==> config.mk <==
export PLATFORM = ihp-sg13g2
export DESIGN_NAME = ws2812_chain_driver
export DESIGN_NICKNAME = d
export VERILOG_FILES = /design/src/rtl/ws2812_chain_driver.sv
export SDC_FILE = /design/constraint.sdc
export NUM_CORES = 1
export LEC_CHECK = 0
export ABC_AREA = 1
export BUFFER_PORTS_ARGS = -buffer_cell sg13g2_buf_2
export CORE_MARGIN = 20
export CORE_UTILIZATION = 40
export CTS_CLUSTER_SIZE = 6
export DETAILED_ROUTE_END_ITERATION = 12
export GPL_TIMING_DRIVEN = 1
export MAX_ROUTING_LAYER = Metal4
export SYNTH_ARGS = -nofsm -noshare
export SYNTH_HDL_FRONTEND = slang
export SYNTH_SLANG_ARGS = --single-unit
==> constraint.sdc <==
create_clock -name clk_200 -period 2.65 [get_ports clk_200]
set_clock_uncertainty 0.2 [all_clocks]
set_input_delay 0 -clock clk_200 [delete_from_list [all_inputs] [get_ports clk_200]]
set_output_delay 0 -clock clk_200 [all_outputs]
set_load 0.01 [all_outputs]
==> src/rtl/ws2812_chain_driver.sv <==
// ws2812_chain_driver: streams 24-bit GRB pixels (MSB first) as a WS2812 bit train, one frame of N_LEDS pixels then a latch gap.
// clk_200/restn: clock, async active-low reset; pix_data/pix_valid/pix_ready: pixel handshake;
// ws: registered serial line; busy: not IDLE; frame_done: pulse on last latch cycle; underrun: sticky truncated-frame flag.
module ws2812_chain_driver #(
  parameter int N_LEDS    = 123,
  parameter int T0H_CYC   = 80,
  parameter int T1H_CYC   = 160,
  parameter int BIT_CYC   = 250,
  parameter int LATCH_CYC = 56000
) (
  input  logic        clk_200,
  input  logic        restn,
  input  logic [23:0] pix_data,
  input  logic        pix_valid,
  output logic        pix_ready,
  output logic        ws,
  output logic        busy,
  output logic        frame_done,
  output logic        underrun
);
  localparam int BW = $clog2(BIT_CYC);
  localparam int PW = N_LEDS > 1 ? $clog2(N_LEDS) : 1;
  localparam int LW = LATCH_CYC > 1 ? $clog2(LATCH_CYC) : 1;
  localparam logic [BW-1:0] T0 = BW'(T0H_CYC);
  localparam logic [BW-1:0] T1 = BW'(T1H_CYC);
  typedef enum logic [1:0] {IDLE, SEND, LATCH} state_t;
  state_t state, state_n;
  logic [23:0] sr, sr_n, hr, hr_n;
  logic hold, hold_n, live, ws_n, uf_n, acc, bit_end, pix_end, last_pix, latch_end;
  logic [BW-1:0] bcnt, bcnt_n;
  logic [4:0] bidx, bidx_n;
  logic [PW-1:0] pcnt, pcnt_n;
  logic [LW-1:0] lcnt, lcnt_n;
  // live keeps pix_ready low until the first edge after reset release
  assign pix_ready  = live && !hold && state != LATCH;
  assign acc        = pix_valid && pix_ready;
  assign busy       = state != IDLE;
  assign bit_end    = bcnt == BW'(BIT_CYC - 1);
  assign pix_end    = bit_end && bidx == 5'd23;
  assign last_pix   = pcnt == PW'(N_LEDS - 1);
  assign latch_end  = lcnt == LW'(LATCH_CYC - 1);
  assign frame_done = state == LATCH && latch_end;
  // bcnt and bidx are already zero whenever SEND is entered, so entry paths leave them alone
  always_comb begin
    state_n = state;
    sr_n    = sr;
    hr_n    = hr;
    hold_n  = hold;
    bcnt_n  = bcnt;
    bidx_n  = bidx;
    pcnt_n  = pcnt;
    lcnt_n  = lcnt;
    uf_n    = underrun;
    if (acc && state == IDLE) begin
      sr_n    = pix_data;
      state_n = SEND;
      uf_n    = 1'b0;
    end
    if (acc && state == SEND) begin
      hr_n   = pix_data;
      hold_n = 1'b1;
    end
    if (state == SEND) begin
      bcnt_n = bit_end ? '0 : bcnt + 1'b1;
      if (bit_end && !pix_end) begin
        sr_n   = {sr[22:0], 1'b0};
        bidx_n = bidx + 5'd1;
      end
      if (pix_end) begin
        bidx_n = '0;
        if (!last_pix && hold) begin
          sr_n   = hr;
          hold_n = 1'b0;
          pcnt_n = pcnt + 1'b1;
        end else begin
          state_n = LATCH;
          lcnt_n  = '0;
          uf_n    = underrun | !last_pix;
        end
      end
    end
    if (state == LATCH) begin
      lcnt_n = latch_end ? '0 : lcnt + 1'b1;
      if (latch_end) begin
        pcnt_n  = '0;
        state_n = hold ? SEND : IDLE;
        if (hold) begin
          sr_n   = hr;
          hold_n = 1'b0;
          uf_n   = 1'b0;
        end
      end
    end
    // ws is computed from next-cycle state so the line itself is a flop
    ws_n = state_n == SEND && bcnt_n < (sr_n[23] ? T1 : T0);
  end
  always_ff @(posedge clk_200 or negedge restn) begin
    if (!restn) begin
      state    <= IDLE;
      sr       <= '0;
      hr       <= '0;
      hold     <= 1'b0;
      live     <= 1'b0;
      ws       <= 1'b0;
      underrun <= 1'b0;
      bcnt     <= '0;
      bidx     <= '0;
      pcnt     <= '0;
      lcnt     <= '0;
    end else begin
      state    <= state_n;
      sr       <= sr_n;
      hr       <= hr_n;
      hold     <= hold_n;
      live     <= 1'b1;
      ws       <= ws_n;
      underrun <= uf_n;
      bcnt     <= bcnt_n;
      bidx     <= bidx_n;
      pcnt     <= pcnt_n;
      lcnt     <= lcnt_n;
    end
  end
endmodule
==> results of run 1 <==
## power by group
group / internal [mW] / total, mW / switching, mW
registers: 1.73 / 1.73 / 0.0000887
logic: 0.0335 / 0.0629 / 0.0293
clock network: 0.909 / 1.33 / 0.419
total: 2.67 / 3.12 / 0.448
## registers in the layout, summed over array words and instances (netlist names)
signal,cells
bcnt,8
hold,1
pcnt,7
ws,1
hr,24
state,2
lcnt,16
bidx,5
underrun,1
sr,24
live,1
## layout by cell type, fill, tap and decap left out, types with 3 or more instances in the layout
cell type      netlist  final
nand3_1             37     37
a21oi_1             40     40
o21ai_1             22     22
dfrbpq_1            90     90
nor3_1              13     13
nand2_2              4      4
nor2_2               3      3
buf_2                3     32
xnor2_1              5      5
a22oi_1             22     22
inv_2                3      3
buf_16               0     16
nand4_1              9      9
nand3b_1            25     25
dlygate4sd3_1        0     34
buf_1               20     46
inv_1               64     70
nor3_2               6      6
nor2_1              53     53
nand2b_1             3      3
nand2_1             93     93
nor2b_1              3      3
## cell usage after synthesis (4+ instances only)
cell type | n | area [µm²]
a21oi_1 | 40 | 363
a22oi_1 | 22 | 239
buf_1 | 20 | 145
dfrbpq_1 | 90 | 4410
inv_1 | 64 | 348
nand2_1 | 93 | 675
nand2_2 | 4 | 43.5
nand3_1 | 37 | 336
nand3b_1 | 25 | 318
nand4_1 | 9 | 98.0
nor2_1 | 53 | 385
nor3_1 | 13 | 118
nor3_2 | 6 | 98.0
o21ai_1 | 22 | 200
xnor2_1 | 5 | 72.6
## worst max-delay path, cell delays in order (launching register included)
cell      delay, ns
dfrbpq_1       0.21
nand2_2        0.09
nor3_2         0.13
inv_2          0.06
nor2_2         0.07
inv_1          0.05
nor2_2         0.09
inv_1          0.05
nor3_2         0.11
and2_1         0.13
nand2_2        0.10
nand2_2        0.09
buf_1          0.19
buf_1          0.20
a22oi_1        0.09
## area by class of cell
cell class	instances	area, µm²
fill	1130	10000
sequential	90	4410
multi-input combinational	349	3180
timing repair buffer	112	1180
clock buffer	17	749
inverter	68	381
clock inverter	6	32.7
tie	1	7.26
## logic make-up (layout without fill, tap and decap cells)
| logic type | count (synthesis) | in the layout | share of synthesized area |
|---|---|---|---|
| xor+xnor | 7 | 7 | 0.0124 |
| mux | 1 | 1 | 0.00222 |
| buf+inv | 93 | 203 | 0.0723 |
| flops | 90 | 90 | 0.539 |
| compound gates | 87 | 87 | 0.103 |
| simple gates | 254 | 254 | 0.271 |
| other cells | 1 | 1 | 0.000887 |
## final timing paths
check,start,endpoint,slack (ns)
worst min-delay path,pix_data[9],hr[9]$_DFFE_PN0P_,0.06
worst max register to register,lcnt[0]$_DFFE_PN0P_,sr[12]$_DFF_PN0_,0.65
worst max-delay path,lcnt[0]$_DFFE_PN0P_,sr[12]$_DFF_PN0_,0.65
max in group asynchronous,restn,sr[9]$_DFF_PN0_,1.43
min in group asynchronous,restn,lcnt[9]$_DFFE_PN0P_,0.10
worst min register to register,bidx[2]$_DFFE_PN0P_,bidx[2]$_DFFE_PN0P_,0.08
## layer usage
metal	track usage	vias up
Metal1	-	2051
Metal2	0.157	1762
Metal3	0.0952	75
Metal4	0.000538	0
Metal5	-	-
==> impl_metrics.toml, run 1 <==
[pwr]
total_power_mw = 3.12
p_leak_nw = 690
ir_drop_mv = 5.11
power-per-cell-area_nw_per_um2 = 314

[drt]
finalWirelength_um = 14700
drtIter0Drc = 180
drc = 0
metal3WireLength_um = 6390
drt_pass_1_iters = 4
drtAntennaViolNets = 0
viasPerCell = 6.05
highest_layer = "Metal4"
routed-wl-metal4_um = 361
routed-via-count = 3888
route.layer.metal2.wl_um = 7920
wire_per_inst_um = 22.8

[clocking]
cts_resized = 0
number_of_levels_the_h_tree_was_split_into = 4
cts.repair_timing.setup_buffer_count = 0
cts_tree = "built"
max-clock-path-buffers = 2
cts.sink_count = 90
clkLatencyLatePin_ns = 0.29
clk_pin_slew_ns = 0.03
cts.hold.buffers_added = 34
clk_root_buf = "buf_8"
numCtsBuffers = 17

[worst_hold_path]
worstHoldPathType = "in2reg"
min_delay_path_depth = 4

[floorplan]
std_cell_rows = 37
well_tap_cell_count = 0
horiz_die_dim_um = 183
floorplan.io_pins = 32
chipHeight_um = 183
core_region_area_um2 = 19900
floorplan.initialDensity = 0.410
dieArea_um2 = 33500

[sta]
rsz0062_at_grt = "no"
number_of_max_fanout_violations_in_the_final_report = 1
setup_slack_ns = 0.655
final.hold.worst_slack_ns = 0.0590
hold_viol = 0
min_period_over_period = 0.753
worst-slew-pin-transition_ns = 0.449
fmaxAchievable_mhz = 501
min_period_ns = 2.00
final.setup.tns_ns = 0
final-max-slew-violation-count = 0
finalSetupViolCount = 0
slew_headroom = 0.821

[global_route]
first_global_vias = 4040
grt_first_pass_wirelength_um = 24500
grt_max_degree = 17
grt_antenna_before_repair = 0
grt.total_usage = 0.0853
grt_remaining_overflow = 0

[placed_design]
placement.cell_area_um2 = 8600
globalplace.congestion = 0.582
numPlacedInstances = 586
preCtsSetupSlack_ns = 0.648
dpl.hpwl_um = 10900
buffer_ports.inserted = 31

[outcome]
status = "finished, violations left"
failed_checks = "fanout limit"

[synthesis]
synth_fp_nets = 560
synth-warning-count = 1
postSynth.topFlopCell = "dfrbpq_1"
yosys_register_bits = 90
post_synthesis_cell_area_um2 = 8180
synth_cell_type_count = 32
ys_seq_area_frac = 0.539
syn-instance-count = 533
syn-mean-instance-area_um2 = 15.4

[critical_path]
worstPathArrival_ns = 1.96
capturing_element_type_of_the_critical_path = "flip-flop"
crit_path_start_kind = "flip-flop"
critPathKind = "reg2reg"
critPathMaxFanout = 7
worst-r2r-cell-count = 14
worst-endpoint-required_ns = 2.61

[final_layout]
num-nets-final = 666
post_route_design_area_um2 = 9930
drive_above_1_share = 0.103
finalCoreUtilization = 0.498
area_delta_synth_final_pct = 21.4
final_cells = 643
insertedDiodeCount = 0

[flow_run]
max_cap_viol_count = 0
Note: power is estimated with default switching activity, not from simulation.
==> run 2: changes to the inputs <==
==> constraint.sdc (replaced) <==
create_clock -name clk_200 -period 2 [get_ports clk_200]
set_clock_uncertainty 0.2 [all_clocks]
set_input_delay 0 -clock clk_200 [delete_from_list [all_inputs] [get_ports clk_200]]
set_output_delay 0 -clock clk_200 [all_outputs]
set_load 0.01 [all_outputs]
==> impl_metrics.toml, run 2 (synthesized netlist as in run 1, its figures left out) <==
[flow_run]
max_cap_viol_count = 0

[drt]
drtAntennaViolNets = 0
drtIter0Drc = 172
metal3WireLength_um = 6530
finalWirelength_um = 14600
wire_per_inst_um = 22.6
viasPerCell = 6.02
drt_pass_1_iters = 4
routed-via-count = 3886
routed-wl-metal4_um = 363
drc = 0
route.layer.metal2.wl_um = 7690

[placed_design]
globalplace.congestion = 0.584
buffer_ports.inserted = 31
numPlacedInstances = 593
placement.cell_area_um2 = 8680
preCtsSetupSlack_ns = 0.219
dpl.hpwl_um = 10700

[clocking]
max-clock-path-buffers = 2
cts.repair_timing.setup_buffer_count = 0
cts_resized = 0
cts_tree = "built"
cts.sink_count = 90
clk_pin_slew_ns = 0.03
clk_root_buf = "buf_8"
number_of_levels_the_h_tree_was_split_into = 4
clkLatencyLatePin_ns = 0.29
numCtsBuffers = 17

[sta]
finalSetupViolCount = 0
fmaxAchievable_mhz = 556
final.hold.worst_slack_ns = 0.0535
rsz0062_at_grt = "no"
worst-slew-pin-transition_ns = 0.386
final-max-slew-violation-count = 0
number_of_max_fanout_violations_in_the_final_report = 1
slew_headroom = 0.846
final.setup.tns_ns = 0
min_period_ns = 1.80
hold_viol = 0
min_period_over_period = 0.899
setup_slack_ns = 0.201

[pwr]
pwr-share-clk = 0.426
power_frac_seq = 0.554
total_power_mw = 4.14
power.switching_mw = 0.595
ir_drop_mv = 6.97
power.combinational.fraction = 0.020
p_leak_nw = 689
netSwitchingFraction = 0.144
power-per-cell-area_nw_per_um2 = 416
power.internal_mw = 3.54

[floorplan]
core_region_area_um2 = 19900
dieArea_um2 = 33500
std_cell_rows = 37
floorplan.initialDensity = 0.410
chipHeight_um = 183
floorplan.io_pins = 32
horiz_die_dim_um = 183
well_tap_cell_count = 0

[final_layout]
layout.cells.most_common = "nand2_1"
insertedDiodeCount = 0
regs_by_ff_count = "hr x24, sr x24, lcnt x16"
final_cell_mix = "93 x nand2_1, 90 x dfrbpq_1, 70 x inv_1, 53 x nor2_1, 50 x buf_1"
area_delta_synth_final_pct = 21.4
drive_above_1_share = 0.107
final_cells = 645
num-nets-final = 668
finalCoreUtilization = 0.498
post_route_design_area_um2 = 9940

[global_route]
first_global_vias = 4081
grt_first_pass_wirelength_um = 24300
grt.total_usage = 0.0850
grt_max_degree = 17
grt_antenna_before_repair = 0
grt_remaining_overflow = 0

[critical_path]
crit_path_start_kind = "flip-flop"
critical_path.most_common_cell = "nand2_2"
worst-endpoint-required_ns = 1.95
worstPathArrival_ns = 1.75
cp_slowest_stage_delay_ns = 0.21
critPathMaxFanout = 8
critical-path-slowest-cell = "dfrbpq_1"
critPathKind = "reg2reg"
crit_chain = "nand2_2 > nor3_2 > inv_2 > nor2_2 > inv_1 > nor2_2 > inv_1 > nor3_2 > and2_1 > nand2_2 > nand2_2 > buf_1 > a22oi_1"
capturing_element_type_of_the_critical_path = "flip-flop"

[outcome]
status = "finished, violations left"
failed_checks = "fanout limit"

[worst_hold_path]
worstHoldPathType = "in2reg"
run 2: changes by cell type in the layout (fill, tap and decap cells not counted), sizes merged:
cell | previous run | this run
buf | 95 | 102
dlygate4sd3 | 34 | 29
run 2: worst paths after layout:
path,from,end,slack (ns),cells past startpoint
max in group asynchronous,restn,hr[1]$_DFFE_PN0P_,0.92,5
worst max-delay path,lcnt[0]$_DFFE_PN0P_,sr[17]$_DFF_PN0_,0.20,13
worst max register to register,lcnt[0]$_DFFE_PN0P_,sr[17]$_DFF_PN0_,0.20,13
worst min-delay path,pix_data[9],hr[9]$_DFFE_PN0P_,0.05,4
worst min register to register,bidx[2]$_DFFE_PN0P_,bidx[2]$_DFFE_PN0P_,0.08,1
min in group asynchronous,restn,lcnt[10]$_DFFE_PN0P_,0.10,2
run 2: power by group through the flow:
stage	sequential, mW	combinational [mW]	clock [mW]
after detailed placement	2.31	0.0529	0
after global placement	2.31	0.0521	0
final	2.29	0.0837	1.76
after global routing	2.29	0.0900	1.85
after floorplan	2.31	0.000751	0
after CTS	2.29	0.0844	1.78
run 2: final cells by class:
class	count	area, µm²
Fill cell	1136	10000
Sequential cell	90	4410
Multi-Input combinational cell	349	3180
Timing Repair Buffer	114	1180
Clock buffer	17	749
Inverter	68	381
Clock inverter	6	32.7
Tie cell	1	7.26
run 2: worst max-delay path: cells and delay by family (launching register included):
kind                   cells  cell delay (ns)
AND/OR/NAND/NOR            8             0.76
flip-flops                 1             0.21
AO/OA/AOI/OAI              1             0.12
buffers and inverters      4             0.36
run 2: metal layers:
metal | vias up | share of wire | global-route usage
Metal5 | - | 0 | -
Metal4 | 0 | 0.025 | 0
Metal3 | 68 | 0.45 | 0.0960
Metal2 | 1762 | 0.53 | 0.156
Metal1 | 2056 | - | -
run 2: what timing repair did:
action / in CTS / in global routing
endpoints found under the setup margin: 0 / 0
hold endpoints to repair: 65 / 0
hold buffers: 29 / 0
